$ cat config.mk
export PLATFORM = ihp-sg13g2
export DESIGN_NAME = vga_scanout
export DESIGN_NICKNAME = d
export VERILOG_FILES = /design/src/rtl/vga_pkg.sv /design/src/rtl/vga_timing.sv /design/src/rtl/vga_scanout.sv
export SDC_FILE = /design/constraint.sdc
export NUM_CORES = 1
export LEC_CHECK = 0
export ABC_CLOCK_PERIOD_IN_PS = 1470
export BUFFER_PORTS_ARGS = -buffer_cell sg13g2_buf_4
export CORE_UTILIZATION = 50
export CTS_CLUSTER_DIAMETER = 60
export DETAILED_ROUTE_END_ITERATION = 8
export GPL_ROUTABILITY_DRIVEN = 1
export HOLD_SLACK_MARGIN = 0.05
export PLACE_DENSITY_LB_ADDON = 0.2
export SKIP_CTS_REPAIR_TIMING = 1
export SLEW_MARGIN = 20
export SYNTH_ARGS = -nofsm -noshare
export SYNTH_HDL_FRONTEND = slang
export SYNTH_HIERARCHICAL = 1
export SYNTH_SLANG_ARGS = --single-unit
$ cat constraint.sdc
create_clock -name clk -period 1.47 [get_ports clk]
set_input_delay 0.147 -clock clk [delete_from_list [all_inputs] [get_ports clk]]
set_output_delay 0.147 -clock clk [all_outputs]
set_load 0.05 [all_outputs]
$ cat src/rtl/vga_pkg.sv
// Shared timing constants, pixel type and colour expansion for the VGA scan-out path.
package vga_pkg;

    localparam int ImageWidth  = 320;
    localparam int ImageHeight = 240;
    localparam int ColorBits   = 3;

    localparam int H_VISIBLE    = 640;
    localparam int H_FRONT      = 16;
    localparam int H_SYNC       = 96;
    localparam int H_BACK       = 48;
    localparam int H_TOTAL      = H_VISIBLE + H_FRONT + H_SYNC + H_BACK;
    localparam int H_SYNC_START = H_VISIBLE + H_FRONT;
    localparam int H_SYNC_END   = H_SYNC_START + H_SYNC;

    localparam int V_VISIBLE    = 480;
    localparam int V_FRONT      = 10;
    localparam int V_SYNC       = 2;
    localparam int V_BACK       = 33;
    localparam int V_TOTAL      = V_VISIBLE + V_FRONT + V_SYNC + V_BACK;
    localparam int V_SYNC_START = V_VISIBLE + V_FRONT;
    localparam int V_SYNC_END   = V_SYNC_START + V_SYNC;

    typedef logic [ColorBits-1:0] color_t;

    // Each colour bit drives a full 8-bit DAC channel: bit2=R, bit1=G, bit0=B.
    function automatic logic [23:0] color_expand(input color_t c);
        return {{8{c[2]}}, {8{c[1]}}, {8{c[0]}}};
    endfunction

endpackage

$ cat src/rtl/vga_timing.sv
// Pixel-rate phase, horizontal/vertical counters and the combinational
// visible/sync flags derived from them, plus the end-of-frame pulse.
module vga_timing
    import vga_pkg::*;
#(
    parameter int HVisible = H_VISIBLE,
    parameter int HFront   = H_FRONT,
    parameter int HSync    = H_SYNC,
    parameter int HBack    = H_BACK,
    parameter int VVisible = V_VISIBLE,
    parameter int VFront   = V_FRONT,
    parameter int VSync    = V_SYNC,
    parameter int VBack    = V_BACK
) (
    input  logic       clk,
    input  logic       reset,
    output logic       o_phase,
    output logic       o_tick,
    output logic [9:0] o_h_cnt,
    output logic [9:0] o_v_cnt,
    output logic       o_vis,
    output logic       o_hsync_n,
    output logic       o_vsync_n,
    output logic       o_frame_done
);

    localparam logic [9:0] H_VIS   = 10'(HVisible);
    localparam logic [9:0] H_SS    = 10'(HVisible + HFront);
    localparam logic [9:0] H_SE    = 10'(HVisible + HFront + HSync);
    localparam logic [9:0] H_LAST  = 10'(HVisible + HFront + HSync + HBack - 1);
    localparam logic [9:0] V_VIS   = 10'(VVisible);
    localparam logic [9:0] V_SS    = 10'(VVisible + VFront);
    localparam logic [9:0] V_SE    = 10'(VVisible + VFront + VSync);
    localparam logic [9:0] V_LAST  = 10'(VVisible + VFront + VSync + VBack - 1);

    logic       r_phase;
    logic [9:0] r_h_cnt;
    logic [9:0] r_v_cnt;
    logic       r_frame_done;
    logic       w_tick;
    logic       w_h_last;
    logic       w_v_last;

    assign w_tick   = r_phase;
    assign w_h_last = (r_h_cnt == H_LAST);
    assign w_v_last = (r_v_cnt == V_LAST);

    always_ff @(posedge clk or negedge reset) begin
        if (!reset) begin
            r_phase      <= 1'b0;
            r_h_cnt      <= '0;
            r_v_cnt      <= '0;
            r_frame_done <= 1'b0;
        end else begin
            r_phase      <= ~r_phase;
            // Cleared on the non-tick clock so the pulse is exactly one clk wide.
            r_frame_done <= w_tick && w_h_last && w_v_last;
            if (w_tick) begin
                if (w_h_last) begin
                    r_h_cnt <= '0;
                    r_v_cnt <= w_v_last ? 10'd0 : r_v_cnt + 10'd1;
                end else begin
                    r_h_cnt <= r_h_cnt + 10'd1;
                end
            end
        end
    end

    assign o_phase      = r_phase;
    assign o_tick       = w_tick;
    assign o_h_cnt      = r_h_cnt;
    assign o_v_cnt      = r_v_cnt;
    assign o_vis        = (r_h_cnt < H_VIS) && (r_v_cnt < V_VIS);
    assign o_hsync_n    = !((r_h_cnt >= H_SS) && (r_h_cnt < H_SE));
    assign o_vsync_n    = !((r_v_cnt >= V_SS) && (r_v_cnt < V_SE));
    assign o_frame_done = r_frame_done;

endmodule

$ cat src/rtl/vga_scanout.sv
// 640x480 VGA scan-out of the 320x240 framebuffer with 2x2 pixel doubling:
// drives the memory read address and registers sync/blank/RGB once per pixel tick.
module vga_scanout
    import vga_pkg::*;
#(
    parameter int HVisible = H_VISIBLE,
    parameter int HFront   = H_FRONT,
    parameter int HSync    = H_SYNC,
    parameter int HBack    = H_BACK,
    parameter int VVisible = V_VISIBLE,
    parameter int VFront   = V_FRONT,
    parameter int VSync    = V_SYNC,
    parameter int VBack    = V_BACK
) (
    input  logic                 clk,
    input  logic                 reset,
    output logic [8:0]           XRead,
    output logic [7:0]           YRead,
    input  logic [ColorBits-1:0] readValueMemory,
    output logic                 vga_clk,
    output logic                 vga_hsync,
    output logic                 vga_vsync,
    output logic                 vga_blank_n,
    output logic [7:0]           vga_r,
    output logic [7:0]           vga_g,
    output logic [7:0]           vga_b,
    output logic                 frame_done
);

    logic        w_phase;
    logic        w_tick;
    logic [9:0]  w_h_cnt;
    logic [9:0]  w_v_cnt;
    logic        w_vis;
    logic        w_hsync_n;
    logic        w_vsync_n;
    logic        w_frame_done;
    logic        w_unused;

    logic        r_hsync;
    logic        r_vsync;
    logic        r_blank_n;
    logic [23:0] r_rgb;

    vga_timing #(
        .HVisible(HVisible), .HFront(HFront), .HSync(HSync), .HBack(HBack),
        .VVisible(VVisible), .VFront(VFront), .VSync(VSync), .VBack(VBack)
    ) u_timing (
        .clk         (clk),
        .reset       (reset),
        .o_phase     (w_phase),
        .o_tick      (w_tick),
        .o_h_cnt     (w_h_cnt),
        .o_v_cnt     (w_v_cnt),
        .o_vis       (w_vis),
        .o_hsync_n   (w_hsync_n),
        .o_vsync_n   (w_vsync_n),
        .o_frame_done(w_frame_done)
    );

    // Dropping the counter LSBs doubles each framebuffer pixel in both directions.
    assign XRead    = w_vis ? w_h_cnt[9:1] : 9'd0;
    assign YRead    = w_vis ? w_v_cnt[8:1] : 8'd0;
    assign w_unused = ^{w_h_cnt[0], w_v_cnt[9], w_v_cnt[0]};

    // The address has been stable for two clks by the tick, so the read data matches it.
    always_ff @(posedge clk or negedge reset) begin
        if (!reset) begin
            r_hsync   <= 1'b1;
            r_vsync   <= 1'b1;
            r_blank_n <= 1'b0;
            r_rgb     <= '0;
        end else if (w_tick) begin
            r_hsync   <= w_hsync_n;
            r_vsync   <= w_vsync_n;
            r_blank_n <= w_vis;
            r_rgb     <= w_vis ? color_expand(readValueMemory) : 24'd0;
        end
    end

    assign vga_clk     = w_phase;
    assign vga_hsync   = r_hsync;
    assign vga_vsync   = r_vsync;
    assign vga_blank_n = r_blank_n;
    assign vga_r       = r_rgb[23:16];
    assign vga_g       = r_rgb[15:8];
    assign vga_b       = r_rgb[7:0];
    assign frame_done  = w_frame_done;

endmodule

### After elaboration in Yosys (flattened, before gate mapping)

Cells that the tools add are included.

* register bits: 49
* latch bits: 0
* bits in writable memories: 0
* memory bits (read-only): 0
* input bits: 5
* output and inout bits: 46
* word-level logic and storage cells: 32
* memories: 0

* add/subtract/negate cells: 2
* $mul: 0
* div/mod/pow operators: 0
* order comparisons: 6
* equality and inequality tests: 2
* shifts and indexed selects: 0
* multiplexer cells: 5
* bitwise gates (word level): 1
* reduce and logical (&&, ||, !) cells: 8

Operator list (count)
* two-way mux 24 bit: 1
* adder 10 x 1 -> 10 bit, second input constant: 2
* equality test 10 bit, second input constant: 2
* less-than comparator 10 bit, second input constant: 2
* less-than comparator 10 x 9 -> 1 bit, second input constant: 2
* two-way mux 10 bit: 2
* greater-or-equal comparator 10 bit, second input constant: 1
* greater-or-equal comparator 10 x 9 -> 1 bit, second input constant: 1
* two-way mux 9 bit: 1
* two-way mux 8 bit: 1
* logical AND 1 bit: 5
* logical NOT 1 bit: 2
* AND reduction 2 bit: 1
* NOT 1 bit: 1

### Longest topological paths before layout

Gate-level depths: netlist (run 1).

* depth after elaboration: 3
* mapped depth: 6
* mapped depth without buffers: 5

### Modules after synthesis

Netlist (run 1), hierarchy kept.

Modules (own cells, without submodules)
* vga_timing: times used 1, cells an instance 106, area an instance 1959.6 µm², seq. area each 1077.8 µm²
* vga_scanout: times used 1, cells an instance 63, area an instance 796.5 µm², seq. area each 293.9 µm²

### Worst setup path after synthesis (run 1)

Ideal clock, no wire load.

* kind: register -> register
* start: reg u_timing.r_phase, in the netlist u_timing/o_phase
* end: reg u_timing.r_v_cnt[7], in the netlist u_timing/o_v_cnt[7]
* library setup time: 0.123 ns
* arrival: 1.268 ns
* required time: 1.347 ns
* setup slack: 0.079 ns
* cell stages (with the launch flop): 5
* buffers on the path: 0
* clock period less this slack: 1.391 ns
* cells stage by stage: dfrbpq_1 -> nand4_1 -> nor4_2 -> nand4_1 -> xnor2_1

* word-level cells in the longest chain between the ends: 1

Ends and longest elaborated chain
* start, declared: line vga_timing.sv:36 `logic r_phase;`
* start signal, assigned: line vga_timing.sv:55 `r_phase <= ~r_phase;`
* AND reduction 2 bit (no source line)
* end signal, assigned: line vga_timing.sv:61 `r_v_cnt <= w_v_last ? 10'd0 : r_v_cnt + 10'd1;`
* end, declared: line vga_timing.sv:38 `logic [9:0] r_v_cnt;`

No other way between the ends.
A chain may end at the register's enable or synchronous reset.

### Worst setup path in the final report (run 1)

* start: reg u_timing.r_h_cnt[8], in the netlist u_timing/o_h_cnt[8]
* end: out XRead[8]

* word-level cells in the longest chain between the ends: 3

Ends and longest elaborated chain
* start, declared: line vga_timing.sv:37 `logic [9:0] r_h_cnt;`
* start signal, assigned: line vga_timing.sv:63 `r_h_cnt <= r_h_cnt + 10'd1;`
* less-than comparator 10 bit: line vga_timing.sv:73 `assign o_vis = (r_h_cnt < H_VIS) && (r_v_cnt < V_VIS);`
* logical AND 1 bit: line vga_timing.sv:73
* net w_vis: line vga_scanout.sv:34 `logic w_vis;`
* two-way mux 9 bit: line vga_scanout.sv:62 `assign XRead = w_vis ? w_h_cnt[9:1] : 9'd0;`
* end, declared: line vga_scanout.sv:17 `output logic [8:0] XRead,`

The timed path passes the listed nets, and every way through them passes these cells.

==> impl_metrics.ini, run 1 <==
[run_status]
status = finished clean

[logic_synthesis]
synth_top_cell_by_area = dfrbpq_1
ys_dominant_reg_cell = dfrbpq_1
postSynthAreaPerCell_sq_um = 16.3
synthCells = 169
synth_nets = 174
synthTopCellsByArea = dfrbpq_1 (50%), xnor2_1 (7.4%), and2_1 (6.6%)
synth_cell_type_count = 25
post-synth-top-area-fraction = 0.498
ys_seq_elements = 28
syn_area_sq_um = 2760
yosysWarnings = 4
yosysSeqAreaShare = 0.498

[timing]
max_freq_mhz = 748
maxSlewViolCount = 0
setup_viol = 0
tightest_slew_ns = 0.293
hold_violations = 0
drv_fanout = 0
fin_ws_ns = 0.133
skew_ns = 0.00362
layout_min_cycle_time_ns = 1.34
rsz0062_at_grt = no
final.setup.tns_ns = 0
relSlewSlack = 0.883
period_share = 0.910
hold_slack_ns = 0.123

[clock_network]
htreeDepth = 2
cts_tree = done
root_buffer = buf_4
cts_inserted_buffers = 5
clkLatencyLatePin_ns = 0.19
clock_path_buffers = 2
path_clk_slew_ns = 0.05
clock-sinks = 28

[floorplanning]
core_sq_um = 5310
die_x_um = 109
nWellTaps = 0
num_rows = 19
pin_count = 51
dieArea_sq_um = 11900
dieHeight_um = 109
start_util = 0.519

[detailed_routing]
wl_metal4_um = 40
routedWlPerCell_um = 24.8
totalWireLength_um = 5210
ant_nets = 0
vias_per_cell = 5.79
drt-metal2-wl_um = 2740
firstDrtPassIters = 4
drcViolationCount = 0
route.metal3.wl_um = 2420
num_vias = 1216
first_iter_violations = 81

[critical_path]
worstPathCellList = inv_1, a21oi_1, nor3_1, buf_1, and2_1, buf_4
path_class = flop to output port
cp-start-kind = flop
timing.rr.start = u_timing/o_phase$_DFF_PN0_
timing.rr.end = u_timing/o_v_cnt[3]$_DFFE_PN0P_
critPathRequiredTime_ns = 1.32
cp_max_fo = 8
worstRegToRegCells = 5
slowest_delay_ns = 0.21
slowest_stage = dfrbpq_1
endpoint_kind = output port
arrival_ns = 1.19
r2r_setup_slack_ns = 0.21

[cells_and_area]
final_nets = 217
layout.cells.non_filler = 210
area_delta_synth_final_pct = 23.9
num_antenna_cells = 0
drive_gt1_frac = 0.290

[min_path]
hold_path.startpoint = readValueMemory[0]
hold_end = r_rgb[7]$_DFFE_PN0P_
holdCritPathClass = input pin to flop
hold_path_depth = 3

[global_route]
grt-ovfl-total = 0
grtUsageTotal = 0.0632
antenna_found_initial = 0
first_global_vias = 1208
grt_max_degree = 9
grt_pass1_wl_um = 8400

[power_and_ir_drop]
p_leak_nw = 140
peakVddDrop_mv = 7.32
p_per_area_nw_per_um2 = 412

[placed_design]
portBuffers = 50
dp_worst_setup_slack_ns = 0.237
gp_congestion = 0.596
place_inst = 205
hpwl_um = 4170

[run]
max_cap_viol_count = 0
[logic make-up (layout without fill, tap and decap cells)]
family	Yosys count	count (layout)	share of synthesized area
buf+inv	39	80	0.109
compound gates	12	12	0.0395
mux	2	2	0.0138
flops	28	28	0.498
xor+xnor	15	15	0.0790
simple gates	73	73	0.261
[how the worst max path moves through the flow]
stage	depth (start not counted)	to	start	slack, ns
after detailed placement	5	u_timing/o_v_cnt[9]$_DFFE_PN0P_	u_timing/o_phase$_DFF_PN0_	0.24
final	6	XRead[8]	u_timing/o_h_cnt[8]$_DFFE_PN0P_	0.13
after floorplan	4	u_timing/o_v_cnt[7]$_DFFE_PN0P_	u_timing/o_phase$_DFF_PN0_	0.08
after CTS	6	XRead[5]	u_timing/o_h_cnt[8]$_DFFE_PN0P_	0.11
after global routing	6	XRead[8]	u_timing/o_h_cnt[8]$_DFFE_PN0P_	0.008
after global placement	4	u_timing/o_v_cnt[6]$_DFFE_PN0P_	u_timing/o_h_cnt[6]$_DFFE_PN0P_	0.30
[layout make-up]
class / instances / area, sq um
fillers: 275 / 1890
inverters: 13 / 70.8
repair buffers: 62 / 815
clock buffers: 5 / 72.6
flip-flops and latches: 28 / 1370
multi-input cells: 102 / 1090
[stage by stage]
step	area (sq um)	power, mW	util
final	3410	1.41	0.643
after global routing	3410	1.45	0.643
after CTS	3410	1.41	0.643
after detailed placement	3340	1.15	0.629
after global placement	3340	1.15	0.629
after floorplan	2760	1.10	-
[power by group]
group / switching (mW) / total, mW / internal [mW]
Sequential: 0.000921 / 1.01 / 1.01
Combinational: 0.0815 / 0.121 / 0.0391
Clock: 0.146 / 0.271 / 0.126
Total: 0.228 / 1.41 / 1.18
[metal layers]
layer   GRT usage  share of wire
Metal5          0              0
Metal2      0.169           0.53
Metal3     0.0939           0.47
Metal4          0         0.0077
[cell usage in the layout, fill, tap and decap left out, drive strengths merged]
cell type  count
nor2b          1
or4            1
nor2           8
and4           3
inv           13
nand2          9
or2            3
or3            3
and2          20
nand3         10
o21ai          7
xor2           1
buf           67
nor3           3
nor4           4
dfrbpq        28
nand4          8
a21oi          5
mux2           2
xnor2         14
[cells in the mapped netlist, types with 2 or more instances]
cell type / instances
dfrbpq_1: 28
buf_1: 23
and2_1: 20
xnor2_1: 14
inv_1: 13
nand3_1: 10
nand2_1: 9
nand4_1: 8
nor2_1: 8
o21ai_1: 7
a21oi_1: 5
and4_1: 3
nor3_1: 3
nor4_2: 3
or3_1: 3
buf_8: 2
or2_1: 2
[state kept, by name, summed over array words and instances (netlist names)]
register,flops
r_rgb,3
u_timing/o_frame_done,1
u_timing/o_h_cnt,10
u_timing/o_phase,1
u_timing/o_v_cnt,10
vga_blank_n,1
vga_hsync,1
vga_vsync,1
[critical path: cells and delay by family (launching register included)]
family / cells / cell delay (ns)
compound gates: 1 / 0.10
simple gates: 2 / 0.28
flops: 1 / 0.21
buf+inv: 3 / 0.42
Power figures use the tool's default switching activity.
==> run 2: changes to the inputs <==
Settings changed: RECOVER_POWER from default to 100.
==> run 2 against run 1 <==
Net effect: utilization down 5.4 points; critical path type unchanged; clock power about the same; count of clock-buffer cells in the layout unchanged; worst hold slack better by 0.0032 ns; global-route usage unchanged; sequential share of layout area up 3.7 points; flip-flop and latch count unchanged; wire length down 0.29%; critical path depth unchanged; maximum frequency up 0.36%; combinational power down 20%; sequential power about the same.
==> impl_metrics.ini, run 2 (same netlist as run 1, synthesis figures left out) <==
[detailed_routing]
vias_per_cell = 5.80
wl_metal4_um = 128
firstDrtPassIters = 5
first_iter_violations = 92
num_vias = 1217
routedWlPerCell_um = 24.7
totalWireLength_um = 5190
drt-metal2-wl_um = 2670
drcViolationCount = 0
ant_nets = 0
route.metal3.wl_um = 2390

[placed_design]
gp_congestion = 0.596
portBuffers = 50
place_inst = 205
hpwl_um = 4170

[power_and_ir_drop]
p_leak_nw = 148
p_int_mw = 1.16
clock_power_share = 0.196
power_frac_seq = 0.734
switching_share = 0.163
p_switching_mw = 0.225
peakVddDrop_mv = 7.27
p_per_area_nw_per_um2 = 442
finalPower_mw = 1.38
power_frac_comb = 0.070

[timing]
hold_violations = 0
tightest_slew_ns = 0.313
hold_slack_ns = 0.126
max_freq_mhz = 751
relSlewSlack = 0.875
rsz0062_at_grt = no
period_share = 0.906
final.setup.tns_ns = 0
layout_min_cycle_time_ns = 1.33
drv_fanout = 0
maxSlewViolCount = 0
setup_viol = 0
skew_ns = 0.00318

[cells_and_area]
final_cell_mix = buf_1 (41), dfrbpq_1 (28), and2_1 (20), buf_2 (14), xnor2_1 (14)
post-route-util = 0.589
final_nets = 217
layout.cells.non_filler = 210
num_antenna_cells = 0
drive_gt1_frac = 0.148
area_delta_synth_final_pct = 13.4
layout_commonest_cell = buf_1

[critical_path]
slowest_stage = dfrbpq_1
critical_path.top_delay_family = buffers and inverters
slowest_delay_ns = 0.21
cp_max_fo = 8
worstPathCellList = inv_1, a21oi_1, nor3_1, buf_1, and2_1, buf_2
crit_buf_inv = 3
arrival_ns = 1.19
critical_path.startpoint = u_timing/o_h_cnt[8]$_DFFE_PN0P_
timing.rr.start = u_timing/o_phase$_DFF_PN0_
path_class = flop to output port
cp-start-kind = flop
critPathRequiredTime_ns = 1.32
endpoint_kind = output port

[global_route]
grt-ovfl-total = 0
grt_pass1_wl_um = 8400
first_global_vias = 1208
antenna_found_initial = 0
grt_max_degree = 9
grtUsageTotal = 0.0632

[floorplanning]
core_sq_um = 5310
pin_count = 51
nWellTaps = 0
start_util = 0.519
die_x_um = 109
dieHeight_um = 109
dieArea_sq_um = 11900
num_rows = 19

[min_path]
holdCritPathClass = input pin to flop
hold_path.startpoint = readValueMemory[0]

[clock_network]
cts_tree = done
clock_path_buffers = 2
cts_inserted_buffers = 5
clkLatencyLatePin_ns = 0.19
clock-sinks = 28
htreeDepth = 2
root_buffer = buf_4
path_clk_slew_ns = 0.05

[run_status]
status = finished clean

[run]
max_cap_viol_count = 0
-- run 2: changes by cell type in the layout (fill, tap and decap cells not counted) --
cell and change:
buf_4 -43, buf_1 +30, buf_2 +13
-- run 2: worst paths after layout --
kind                            cells past startpoint                              end  slack [ns]
min in group asynchronous                           1  u_timing/o_v_cnt[9]$_DFFE_PN0P_        0.26
worst max-delay path                                6                         YRead[7]        0.14
worst min register to register                      2             r_rgb[7]$_DFFE_PN0P_        0.30
worst min-delay path                                3             r_rgb[7]$_DFFE_PN0P_        0.13
worst max register to register                      5  u_timing/o_v_cnt[3]$_DFFE_PN0P_        0.21
max in group asynchronous                           2          vga_blank_n$_DFFE_PN0P_        0.92
-- run 2: worst register-to-register path: stages (launching register included) --
cell and delay [ns]:
dfrbpq_1 0.25, nand4_1 0.21, buf_1 0.17, or4_1 0.26, or3_1 0.15, a21oi_1 0.08
-- run 2: final cells by class --
cell class / instances / area [sq um]
multi-input combinational: 102 / 1090
sequential: 28 / 1370
fill: 310 / 2180
inverter: 13 / 70.8
clock buffer: 5 / 72.6
timing repair buffer: 62 / 526
-- run 2: through the flow --
| stage | cell area, sq um | setup WS, ns |
|---|---|---|
| floorplan | 2760 | 0.0787 |
| global placement | 3340 | 0.302 |
| detailed placement | 3340 | 0.237 |
| CTS | 3410 | 0.107 |
| global route | 3130 | 0.00791 |
| finish | 3130 | 0.138 |
-- run 2: power groups by stage --
stage | Sequential [mW] | Combinational (mW) | Clock [mW]
4_1_cts | 1.01 | 0.122 | 0.278
3_3_place_gp | 1.03 | 0.120 | 0
3_5_place_dp | 1.03 | 0.122 | 0
6_report | 1.01 | 0.0971 | 0.271
5_1_grt | 1.01 | 0.102 | 0.309
2_1_floorplan | 1.04 | 0.0627 | 0
-- run 2: per-layer routing --
layer	GRT usage	vias to the layer above	share of wire
Metal2	0.169	547	0.51
Metal3	0.0939	26	0.46
Metal1	-	644	-
Metal5	0	-	0
Metal4	0	0	0.025
==> run 3: changes to the inputs <==
Settings changed: RECOVER_POWER 100 to 25, SKIP_CTS_REPAIR_TIMING 1 to default.
==> run 3 against run 2 <==
Net effect: final cell count unchanged; critical path depth unchanged; sequential power about the same; first-iteration DRC count decreased by 12%; wire length increased by 0.27%; sequential share of layout area decreased by 3.6 points; combinational power increased by 24%; flip-flop and latch count unchanged; setup slack got worse by 0.0048 ns.
==> impl_metrics.ini, run 3 (same netlist as run 1, synthesis figures left out) <==
[cells_and_area]
post-route-util = 0.642
num-fill-cells = 276
layout_commonest_cell = buf_4
num_antenna_cells = 0
seqCellArea_sq_um = 1370
final_nets = 217
multiInputGateArea_sq_um = 1090
final_cell_mix = buf_4 (54), dfrbpq_1 (28), and2_1 (20), xnor2_1 (14), inv_1 (13)
area_delta_synth_final_pct = 23.6
stdcell_area_sq_um = 3410
drive_gt1_frac = 0.286

[clock_network]
ctsHoldBuffers = 0
clkLatencyLatePin_ns = 0.19
clock-sinks = 28
path_clk_slew_ns = 0.05
clock_path_buffers = 2
cts_inserted_buffers = 5
htreeDepth = 2
cts_resized = 0
cts_tree = done
cts_setup_buffers = 0
root_buffer = buf_4

[critical_path]
critPathRequiredTime_ns = 1.32
worstRegToRegCells = 5
timing.rr.start = u_timing/o_phase$_DFF_PN0_
endpoint_kind = output port
path_class = flop to output port
cp-start-kind = flop
cp_max_fo = 8
critical_path.startpoint = u_timing/o_h_cnt[8]$_DFFE_PN0P_
r2r_setup_slack_ns = 0.21
arrival_ns = 1.19

[floorplanning]
dieHeight_um = 109
dieArea_sq_um = 11900
die_x_um = 109
num_rows = 19
pin_count = 51
nWellTaps = 0
start_util = 0.519
core_sq_um = 5310

[power_and_ir_drop]
p_per_area_nw_per_um2 = 412
p_leak_nw = 140
finalPower_mw = 1.40
peakVddDrop_mv = 7.30

[min_path]
holdCritPathClass = input pin to flop
hold_path_depth = 3
hold_path.startpoint = readValueMemory[0]

[timing]
relSlewSlack = 0.883
drv_fanout = 0
skew_ns = 0.00325
setup_viol = 0
hold_violations = 0
period_share = 0.910
layout_min_cycle_time_ns = 1.34
rsz0062_at_grt = no
max_freq_mhz = 748
tightest_slew_ns = 0.293
maxSlewViolCount = 0
final.setup.tns_ns = 0

[detailed_routing]
firstDrtPassIters = 4
wl_metal4_um = 40
drcViolationCount = 0
routedWlPerCell_um = 24.8
ant_nets = 0
drt-metal2-wl_um = 2740
route.metal3.wl_um = 2420
totalWireLength_um = 5210
vias_per_cell = 5.79
num_vias = 1216
first_iter_violations = 81

[global_route]
grt_max_degree = 9
grt-ovfl-total = 0
grtUsageTotal = 0.0632
grt_pass1_wl_um = 8400
antenna_found_initial = 0
first_global_vias = 1208

[placed_design]
portBuffers = 50
post_dp_cell_area_sq_um = 3340
hpwl_um = 4170
gp_congestion = 0.596

[run]
max_cap_viol_count = 0

[run_status]
status = finished clean
## run 3: cell types whose count changed in the layout (fill, tap and decap cells not counted)
| cell | before | now |
|---|---|---|
| buf_4 | 12 | 54 |
| buf_1 | 41 | 12 |
| buf_2 | 14 | 1 |
## run 3: metrics by stage
| step | worst slack [ns] | std cells | hold slack, ns |
|---|---|---|---|
| 6_report | 0.133 | 210 | 0.123 |
| 5_1_grt | 0.00791 | 210 | 0.124 |
| 4_1_cts | 0.107 | 210 | 0.121 |
| 3_5_place_dp | 0.237 | 205 | 0.288 |
| 3_3_place_gp | 0.302 | 205 | 0.278 |
| 2_1_floorplan | 0.0787 | 169 | 0.244 |
## run 3: area by class of cell
class                           count  area share
Multi-Input combinational cell    102       0.318
Clock buffer                        5      0.0213
Sequential cell                    28       0.403
Timing Repair Buffer               62       0.237
Inverter                           13      0.0208
## run 3: worst max-delay path, stage by stage (launching register included)
cell      delay, ns
dfrbpq_1       0.21
inv_1          0.10
a21oi_1        0.10
nor3_1         0.15
buf_1          0.19
and2_1         0.13
buf_4          0.13
## run 3: power breakdown
group | internal, mW | switching [mW]
combinational | 0.0382 | 0.0815
clock | 0.126 | 0.145
sequential | 1.01 | 0.000921
## run 3: routing by layer
layer	GRT usage	share of wire	up-vias
Metal3	0.0939	0.46	12
Metal2	0.169	0.53	562
Metal5	0	0	-
Metal4	0	0.0077	0
Metal1	-	-	642
## run 3: path summary, 6_finish.rpt
check | endpoint
min in group asynchronous | u_timing/o_v_cnt[0]$_DFFE_PN0P_
worst min register to register | r_rgb[7]$_DFFE_PN0P_
max in group asynchronous | r_rgb[15]$_DFFE_PN0P_
worst max register to register | u_timing/o_v_cnt[3]$_DFFE_PN0P_
worst max-delay path | XRead[8]
worst min-delay path | r_rgb[7]$_DFFE_PN0P_
